===== src/rtl/pipelined_barrel_shifter.sv =====
// Pipelined barrel shifter: rotate/shift WIDTH-bit data by 0..WIDTH-1 positions in SHW
// registered stages. Stage k shifts by 2**k when its amount bit is set. A valid/ready handshake
// runs on both sides, and a combinational ready chain lets every stage move forward when the
// stages ahead of it have room.
//
// Parameters:
//   WIDTH       data width, a power of two in 4..64
//   SHW         log2(WIDTH), fixed: shift-amount width and stage count
// Ports:
//   clk         clock; all state changes on its rising edge
//   rst_n       asynchronous active-low reset
//   flush       synchronous clear of all in-flight beats; blocks input for that cycle
//   in_valid    input beat offered
//   in_ready    input beat accepted when in_valid && in_ready
//   in_data     value to shift
//   in_amt      shift amount
//   in_mode     00 ROR, 01 ROL, 10 SRL, 11 SRA
//   out_valid   result beat valid
//   out_ready   downstream accepts result when out_valid && out_ready
//   out_data    shifted result
//   out_zero    (SHIFTER_STATUS_EN only) result is zero
//   out_carry   (SHIFTER_STATUS_EN only) last bit shifted out by SRL/SRA, else 0
//
// Build option: define SHIFTER_STATUS_EN to add the out_zero/out_carry status outputs.

module pipelined_barrel_shifter #(
  parameter int unsigned WIDTH = 16,
  localparam int unsigned SHW  = $clog2(WIDTH)
) (
  input  logic             clk,
  input  logic             rst_n,
  input  logic             flush,
  input  logic             in_valid,
  output logic             in_ready,
  input  logic [WIDTH-1:0] in_data,
  input  logic [SHW-1:0]   in_amt,
  input  logic [1:0]       in_mode,
  output logic             out_valid,
  input  logic             out_ready,
  output logic [WIDTH-1:0] out_data
`ifdef SHIFTER_STATUS_EN
  ,
  output logic             out_zero,
  output logic             out_carry
`endif
);

  if (WIDTH < 4 || WIDTH > 64 || (WIDTH & (WIDTH - 1)) != 0) begin : g_bad_width
    $error("pipelined_barrel_shifter: WIDTH must be a power of two in 4..64");
  end

  typedef enum logic [1:0] {
    ModeRor = 2'b00,
    ModeRol = 2'b01,
    ModeSrl = 2'b10,
    ModeSra = 2'b11
  } mode_e;

  logic [SHW-1:0]            w_vld;
  logic [SHW-1:0]            w_en;
  logic [SHW-1:0][WIDTH-1:0] w_q_data;
  // Each stage stores its amount already shifted down, so the next stage always uses bit 0.
  logic [SHW-1:0][SHW-1:0]   w_q_amt;
  logic [SHW-1:0][1:0]       w_q_mode;
  logic                      w_accept;
`ifdef SHIFTER_STATUS_EN
  logic [SHW-1:0]            w_q_carry;
  logic                      r_zero;
`endif

  // Flush wins over a simultaneous input beat.
  assign in_ready = w_en[0] & ~flush;
  assign w_accept = in_valid & in_ready;

  for (genvar k = 0; k < SHW; k++) begin : g_stage
    localparam int unsigned S = 2 ** k;

    logic [WIDTH-1:0] w_src_data;
    logic [WIDTH-1:0] w_shift_data;
    logic [SHW-1:0]   w_src_amt;
    logic [1:0]       w_src_mode;
    logic             w_src_vld;

    logic             r_vld;
    logic [WIDTH-1:0] r_data;
    logic [SHW-1:0]   r_amt;
    logic [1:0]       r_mode;
`ifdef SHIFTER_STATUS_EN
    logic             w_src_carry;
    logic             w_shift_carry;
    logic             r_carry;
`endif

    if (k == 0) begin : g_src_in
      assign w_src_data  = in_data;
      assign w_src_amt   = in_amt;
      assign w_src_mode  = in_mode;
      assign w_src_vld   = w_accept;
`ifdef SHIFTER_STATUS_EN
      assign w_src_carry = 1'b0;
`endif
    end else begin : g_src_prev
      assign w_src_data  = w_q_data[k-1];
      assign w_src_amt   = w_q_amt[k-1];
      assign w_src_mode  = w_q_mode[k-1];
      assign w_src_vld   = w_vld[k-1];
`ifdef SHIFTER_STATUS_EN
      assign w_src_carry = w_q_carry[k-1];
`endif
    end

    always_comb begin
      w_shift_data = w_src_data;
      if (w_src_amt[0]) begin
        case (mode_e'(w_src_mode))
          ModeRor: w_shift_data = {w_src_data[S-1:0], w_src_data[WIDTH-1:S]};
          ModeRol: w_shift_data = {w_src_data[WIDTH-S-1:0], w_src_data[WIDTH-1:WIDTH-S]};
          ModeSrl: w_shift_data = {{S{1'b0}}, w_src_data[WIDTH-1:S]};
          ModeSra: w_shift_data = {{S{w_src_data[WIDTH-1]}}, w_src_data[WIDTH-1:S]};
          default: w_shift_data = w_src_data;
        endcase
      end
    end

`ifdef SHIFTER_STATUS_EN
    // Low amount bits are consumed first, so the last shifting stage drops in_data[amt-1].
    assign w_shift_carry = (w_src_amt[0] && w_src_mode[1]) ? w_src_data[S-1] : w_src_carry;
`endif

    // A stage may load when it or any stage ahead of it is empty, or the output drains.
    assign w_en[k] = out_ready | ~(&w_vld[SHW-1:k]);

    always_ff @(posedge clk or negedge rst_n) begin
      if (!rst_n) begin
        r_vld   <= 1'b0;
        r_data  <= '0;
        r_amt   <= '0;
        r_mode  <= '0;
`ifdef SHIFTER_STATUS_EN
        r_carry <= 1'b0;
`endif
      end else begin
        if (flush) begin
          r_vld <= 1'b0;
        end else if (w_en[k]) begin
          r_vld <= w_src_vld;
        end
        // Payload only moves with a valid beat; a stalled stage holds its contents.
        if (w_en[k] && w_src_vld) begin
          r_data  <= w_shift_data;
          r_amt   <= w_src_amt >> 1;
          r_mode  <= w_src_mode;
`ifdef SHIFTER_STATUS_EN
          r_carry <= w_shift_carry;
`endif
        end
      end
    end

    assign w_vld[k]     = r_vld;
    assign w_q_data[k]  = r_data;
    assign w_q_amt[k]   = r_amt;
    assign w_q_mode[k]  = r_mode;
`ifdef SHIFTER_STATUS_EN
    assign w_q_carry[k] = r_carry;

    if (k == SHW - 1) begin : g_zero
      always_ff @(posedge clk or negedge rst_n) begin
        if (!rst_n) begin
          r_zero <= 1'b0;
        end else if (w_en[k] && w_src_vld) begin
          r_zero <= (w_shift_data == '0);
        end
      end
    end
`endif
  end

  assign out_valid = w_vld[SHW-1];
  assign out_data  = w_q_data[SHW-1];
`ifdef SHIFTER_STATUS_EN
  assign out_zero  = r_zero;
  assign out_carry = w_q_carry[SHW-1];
`endif

  // The final stage's amount and mode have no consumer.
  logic w_unused;
  assign w_unused = ^{w_q_amt[SHW-1], w_q_mode[SHW-1]};

endmodule

===== config.mk =====
export PLATFORM = asap7
export DESIGN_NAME = pipelined_barrel_shifter
export DESIGN_NICKNAME = d
export VERILOG_FILES = /design/src/rtl/pipelined_barrel_shifter.sv
export SDC_FILE = /design/constraint.sdc
export NUM_CORES = 1
export LEC_CHECK = 0
export BUFFER_PORTS_ARGS = -buffer_cell BUFx2_ASAP7_75t_R
export CELL_PAD_IN_SITES_DETAIL_PLACEMENT = 0
export CELL_PAD_IN_SITES_GLOBAL_PLACEMENT = 1
export CORE_MARGIN = 1
export CORE_UTILIZATION = 49
export CORNER = WC
export DETAILED_ROUTE_END_ITERATION = 16
export GPL_ROUTABILITY_DRIVEN = 0
export PLACE_DENSITY = 0.85
export SLEW_MARGIN = 20
export SYNTH_ARGS = -nofsm -noshare
export SYNTH_HDL_FRONTEND = slang
export SYNTH_SLANG_ARGS = --single-unit

===== constraint.sdc =====
# times in ps, capacitances in fF
create_clock -name clk -period 525 [get_ports clk]
set_input_delay 52.5 -clock clk [delete_from_list [all_inputs] [get_ports clk]]
set_output_delay 52.5 -clock clk [all_outputs]
set_load 5 [all_outputs]

==> results_dict.tcl, run 1 <==
set metrics [dict create \
    root_buffer "BUFx4" \
    antenna_cells 0 \
    async_flop_share_pct 100 \
    ff2ff_setup_slack_ps 105 \
    regArea_um2 30.3 \
    cts_tree "built" \
    tns_ps 0 \
    portBuffers 44 \
    drive_gt1_share_pct 28.9 \
    wirelength_um 1210 \
    hold_viol 0 \
    wl_m2_um 448 \
    clock_path_buffers 2 \
    vdd_drop_max_v 0.00200 \
    dp_hpwl_um 948 \
    slew_viol_final 0 \
    row_count 43 \
    die-area_um2 193 \
    grt_pass1_vias 4576 \
    via_count 4792 \
    start_util_pct 50.6 \
    yosysUniqueCellTypes 31 \
    r2r-end "g_stage[1].r_data[7]" \
    netlist_instances 493 \
    die_x_um 13.9 \
    ant_nets 0 \
    cts_setup_buffers 0 \
    power.density_nw_per_um2 5680 \
    crit_required_ps 473 \
    ys_ff_latch 80 \
    worst_r2r_path_depth 4 \
    drc 0 \
    rsz0062_at_grt "no" \
    finalSetupViolations 0 \
    numCtsBuffers 9 \
    placed_area_um2 76.5 \
    outcome "finished clean" \
    holdBufCountCts 6 \
    clock-sinks 80 \
    finalCoreUtilization_pct 57.5 \
    critPathMaxFanout 6 \
    cp-end-kind "output pin" \
    yosys_warnings 1 \
    netlist_area_um2 69.4 \
    grt_usage_pct 7.97 \
    syn2layout_area_growth_pct 13.6 \
    firstDrtPassIters 4 \
    overflow 0 \
    via_per_inst 6.84 \
    cts_resized 0 \
    design_area_um2 78.9 \
    clock_latency_ps 92 \
    h-tree-depth 3 \
    place_inst 677 \
    start_kind "flop" \
    fin_nets 637 \
    grt_max_degree 45 \
    fin_cells 701 \
    fin_crit_ps 458 \
    drv_cap 0 \
    cts.clk_slew.worst_paths_ps 37 \
    critPathKind "flop to output pin" \
    m4_length_um 71 \
    wl_m3_um 667 \
    fp.coreArea_um2 137 \
    drtIter0Drc 140 \
    grt_pass1_wl_um 2060 \
    wl_per_cell_um 1.73 \
    die_h_um 13.9 \
    max_slew.worst_pin.slew_ps 223 \
    leakage_nw 707 \
    power_uw 448 \
    multi_input_area_um2 34.2 \
    r2r_start "g_stage[2].r_vld" \
    max_freq_mhz 2180 \
    yosysSeqAreaShare_pct 43.7 \
    synth_ff_type "DFFASRHQNx1" \
    ios 45 \
    slew_headroom_pct 30.4 \
    hp-class "input port to async pin" \
    fin_crit_sh_pct 87.3 \
    syn_area_per_cell_um2 0.141 \
    clock_skew_ps 6.66 \
    fillers 765 \
    worst_ep_arrival_time_ps 406 \
]
-- cells by family after synthesis --
kind of cell / synth area share (%)
AOI/OAI and AO/OA: 33.9
other: 0.0630
DFF: 43.7
buffers and inverters: 7.06
and+or+nand+nor: 15.3
-- registers in the layout, summed over array words and instances, names as in the netlist --
register and cells:
g_stage.r_amt 6, g_stage.r_vld 3, out_valid 1, out_data 16
g_stage.r_mode 6, g_stage.r_data 48
-- final cells by class --
type	count	share of cell area (%)
multi-input cells	334	43.3
tie cells	80	4.44
repair buffers	63	6.10
inverters	42	2.35
clock inverters	2	0.185
clock buffers	14	2.01
well taps	86	3.18
flip-flops and latches	80	38.4
-- synthesized netlist by cell type (14+ instances only) --
library cell | n | area share, %
AOI22x1 | 27 | 5.7
OA21x2 | 48 | 7.1
BUFx2 | 29 | 3.0
OR3x1 | 34 | 4.3
OA211x2 | 14 | 2.4
AND3x1 | 17 | 2.1
INVx1 | 41 | 2.6
AND2x2 | 20 | 2.5
DFFASRHQNx1 | 80 | 44
AO21x1 | 86 | 11
NOR2x1 | 20 | 2.5
AO221x1 | 15 | 3.1
-- placed cells by master, fill, tap and decap left out --
cell,count
AO32x1,1
AND3x1,17
OR5x1,1
NAND3x1,1
BUFx2,60
AO221x1,15
NOR2x1,20
OA21x2,48
OR4x1,3
INVx1,41
NAND2x2,1
OAI22x1,13
AO21x1,86
OA211x2,14
OR3x1,34
AND4x1,2
NOR3x1,1
BUFx4f,2
AOI21x1,3
BUFx8,3
BUFx5,1
AND2x4,1
AND2x2,20
BUFx3,1
TIEHIx1,80
NAND2x1,12
INVx3,2
BUFx4,9
OR2x2,4
AO21x2,10
BUFx6f,1
AOI22x1,27
INVx2,1
DFFASRHQNx1,80
-- how the worst max path moves through the flow --
stage | from | end | slack [ps] | cells after the start
detailed placement | g_stage[2].r_vld | g_stage[1].r_data[10] | 112 | 4
finish | g_stage[2].r_vld | in_ready | 67 | 3
floorplan | g_stage[2].r_vld | g_stage[0].r_data[5] | 136 | 6
CTS | g_stage[2].r_vld | in_ready | 65 | 3
global placement | g_stage[2].r_vld | g_stage[1].r_data[10] | 118 | 4
global route | g_stage[2].r_vld | in_ready | 52 | 3
-- where the power goes --
part / switching [mW] / internal, mW / leakage [nW]
registers: 0.0313 / 0.167 / 195
clock network: 0.0448 / 0.0432 / 28.8
logic: 0.0861 / 0.0756 / 483
-- worst max-delay path: stages (launching register included) --
cell	delay, ps
DFFASRHQNx1	128
OR5x1	101
AND2x2	43
BUFx2	41
-- per-stage QoR --
| stage | hold WS, ps | setup WS (ps) |
|---|---|---|
| floorplan | 24.3 | 136 |
| global placement | 73.9 | 118 |
| detailed placement | 74.2 | 112 |
| CTS | 7.53 | 65.4 |
| global route | 7.08 | 52.0 |
| finish | 6.75 | 66.6 |
-- layer usage --
layer / track usage [%] / share of wire, %
M7: 0 / 0
M6: 0 / 0
M5: 2.05 / 1.9
M4: 2.32 / 5.9
M3: 18.0 / 55
M2: 16.2 / 37
Note: power is estimated with default switching activity, not from simulation.
==> run 2: changes to the inputs <==
--- a/config.mk
+++ b/config.mk
@@ -6,14 +6,15 @@
 export NUM_CORES = 1
 export LEC_CHECK = 0
 export BUFFER_PORTS_ARGS = -buffer_cell BUFx2_ASAP7_75t_R
+export CAP_MARGIN = 20
 export CELL_PAD_IN_SITES_DETAIL_PLACEMENT = 0
 export CELL_PAD_IN_SITES_GLOBAL_PLACEMENT = 1
 export CORE_MARGIN = 1
-export CORE_UTILIZATION = 49
+export CORE_UTILIZATION = 40
 export CORNER = WC
 export DETAILED_ROUTE_END_ITERATION = 16
 export GPL_ROUTABILITY_DRIVEN = 0
-export PLACE_DENSITY = 0.85
+export PLACE_DENSITY = 0.73
 export SLEW_MARGIN = 20
 export SYNTH_ARGS = -nofsm -noshare
 export SYNTH_HDL_FRONTEND = slang
==> run 2 against run 1 <==
Net effect: worst setup slack worse by 1.3 ps; critical path type unchanged; cell count rose by 1.1%; via count up 0.58%; worst hold slack got worse by 4.0 ps.
==> results_dict.tcl, run 2 (synthesis results as in run 1) <==
set metrics [dict create \
    outcome "finished clean" \
    clock-sinks 80 \
    regArea_um2 30.3 \
    overflow 0 \
    crit_required_ps 473 \
    final_cell_mix "86 x AO21x1, 80 x DFFASRHQNx1, 80 x TIEHIx1, 59 x BUFx2, 48 x OA21x2" \
    multi_input_area_um2 34.2 \
    critPathBufInv 1 \
    pre_cts_ws_ps 92.2 \
    numCtsBuffers 9 \
    holdBufCountCts 6 \
    tns_ps 0 \
    drtIter0Drc 107 \
    root_buffer "BUFx4" \
    place_inst 687 \
    firstDrtPassIters 4 \
    critPathKind "flop to output pin" \
    critPathMaxFanout 6 \
    cts.clk_slew.worst_paths_ps 36 \
    crit_slowest_cell "DFFASRHQNx1" \
    syn2layout_area_growth_pct 14.1 \
    cp_top_family "simple AND/OR/NAND/NOR gates" \
    placed_area_um2 76.9 \
    hp-class "input port to async pin" \
    largest_reg_flops 48 \
    die-area_um2 230 \
    grt_usage_pct 7.00 \
    fin_nets 635 \
    design_area_um2 79.2 \
    via_count 4820 \
    clock_path_buffers 2 \
    wirelength_um 1270 \
    final_common_cell "AO21x1" \
    h-tree-depth 3 \
    grt_pass1_wl_um 2120 \
    portBuffers 44 \
    power.density_nw_per_um2 5740 \
    via_per_inst 6.80 \
    wl_per_cell_um 1.78 \
    drv_cap 0 \
    die_x_um 15.2 \
    max_slew.worst_pin.slew_ps 232 \
    die_h_um 15.2 \
    fin_cells 709 \
    leakage_nw 707 \
    cts_tree "built" \
    antenna_cells 0 \
    slew_headroom_pct 27.5 \
    rsz0062_at_grt "no" \
    fin_ws_ps 65.3 \
    cp-end-kind "output pin" \
    dp_hpwl_um 977 \
    fin_crit_sh_pct 87.6 \
    cts_setup_buffers 0 \
    cts_resized 0 \
    ant_nets 0 \
    max_freq_mhz 2180 \
    hold_viol 0 \
    max_stage_delay_ps 128 \
    fp.coreArea_um2 170 \
    power_uw 454 \
    fin_crit_ps 460 \
    start_util_pct 40.8 \
    vdd_drop_max_v 0.00127 \
    row_count 48 \
    clock_skew_ps 6.27 \
    start_kind "flop" \
    worstPathCellList "OR5x1, AND2x2, BUFx2" \
    grt_pass1_vias 4447 \
    drive_gt1_share_pct 28.7 \
    clock_latency_ps 93 \
    fillers 901 \
    ios 45 \
    slew_viol_final 0 \
    top_register "g_stage.r_data" \
    drc 0 \
    finalSetupViolations 0 \
    grt_max_degree 45 \
    worst_ep_arrival_time_ps 407 \
]
-- run 2: cell count changes in the layout (fill, tap and decap cells not counted) --
| cell | before | now |
|---|---|---|
| BUFx4f | 2 | 0 |
| BUFx2 | 60 | 59 |
| INVx3 | 2 | 0 |
| INVx4 | 0 | 1 |
| BUFx10 | 0 | 1 |
| BUFx6f | 1 | 3 |
| BUFx5 | 1 | 0 |
-- run 2: area by class of cell --
| type | instances | share of cell area [%] |
|---|---|---|
| Clock buffer | 15 | 2.26 |
| Clock inverter | 1 | 0.110 |
| Inverter | 42 | 2.34 |
| Multi-Input combinational cell | 334 | 43.1 |
| Sequential cell | 80 | 38.3 |
| Tap cell | 96 | 3.53 |
| Tie cell | 80 | 4.42 |
| Timing Repair Buffer | 61 | 5.91 |
-- run 2: layer usage --
metal | track usage (%) | part of all wire [%] | routed length (um)
M2 | 14.8 | 39 | 499
M3 | 15.1 | 53 | 669
M4 | 1.73 | 5.5 | 69
M5 | 2.32 | 2.1 | 27
M6 | 0 | 0 | 0
M7 | 0 | 0 | 0
-- run 2: final timing paths --
path / slack [ps] / cells past startpoint / start / to
min in group clk: 9 / 3 / in_amt[1] / g_stage[0].r_amt[0]
max in group asynchronous: 380 / 3 / rst_n / g_stage[0].r_data[9]
hold reg to reg: 82 / 1 / out_data[14] / out_data[14]
setup reg to reg: 82 / 5 / g_stage[2].r_vld / g_stage[0].r_data[9]
hold / removal: 3 / 2 / rst_n / out_data[0]
setup / recovery: 65 / 3 / g_stage[2].r_vld / in_ready
-- run 2: power breakdown --
part / internal [mW] / leakage (nW) / total, mW / switching [mW]
clock: 0.0489 / 32.3 / 0.0939 / 0.0450
combinational: 0.0757 / 480 / 0.162 / 0.0859
sequential: 0.167 / 195 / 0.198 / 0.0315
total: 0.291 / 707 / 0.454 / 0.162
-- run 2: through the flow --
step	hold WS (ps)	util [%]
2_1_floorplan	24.3	-
3_3_place_gp	74.3	45.2
3_5_place_dp	74.8	45.2
4_1_cts	1.85	46.6
5_1_grt	3.07	46.6
6_report	2.79	46.6
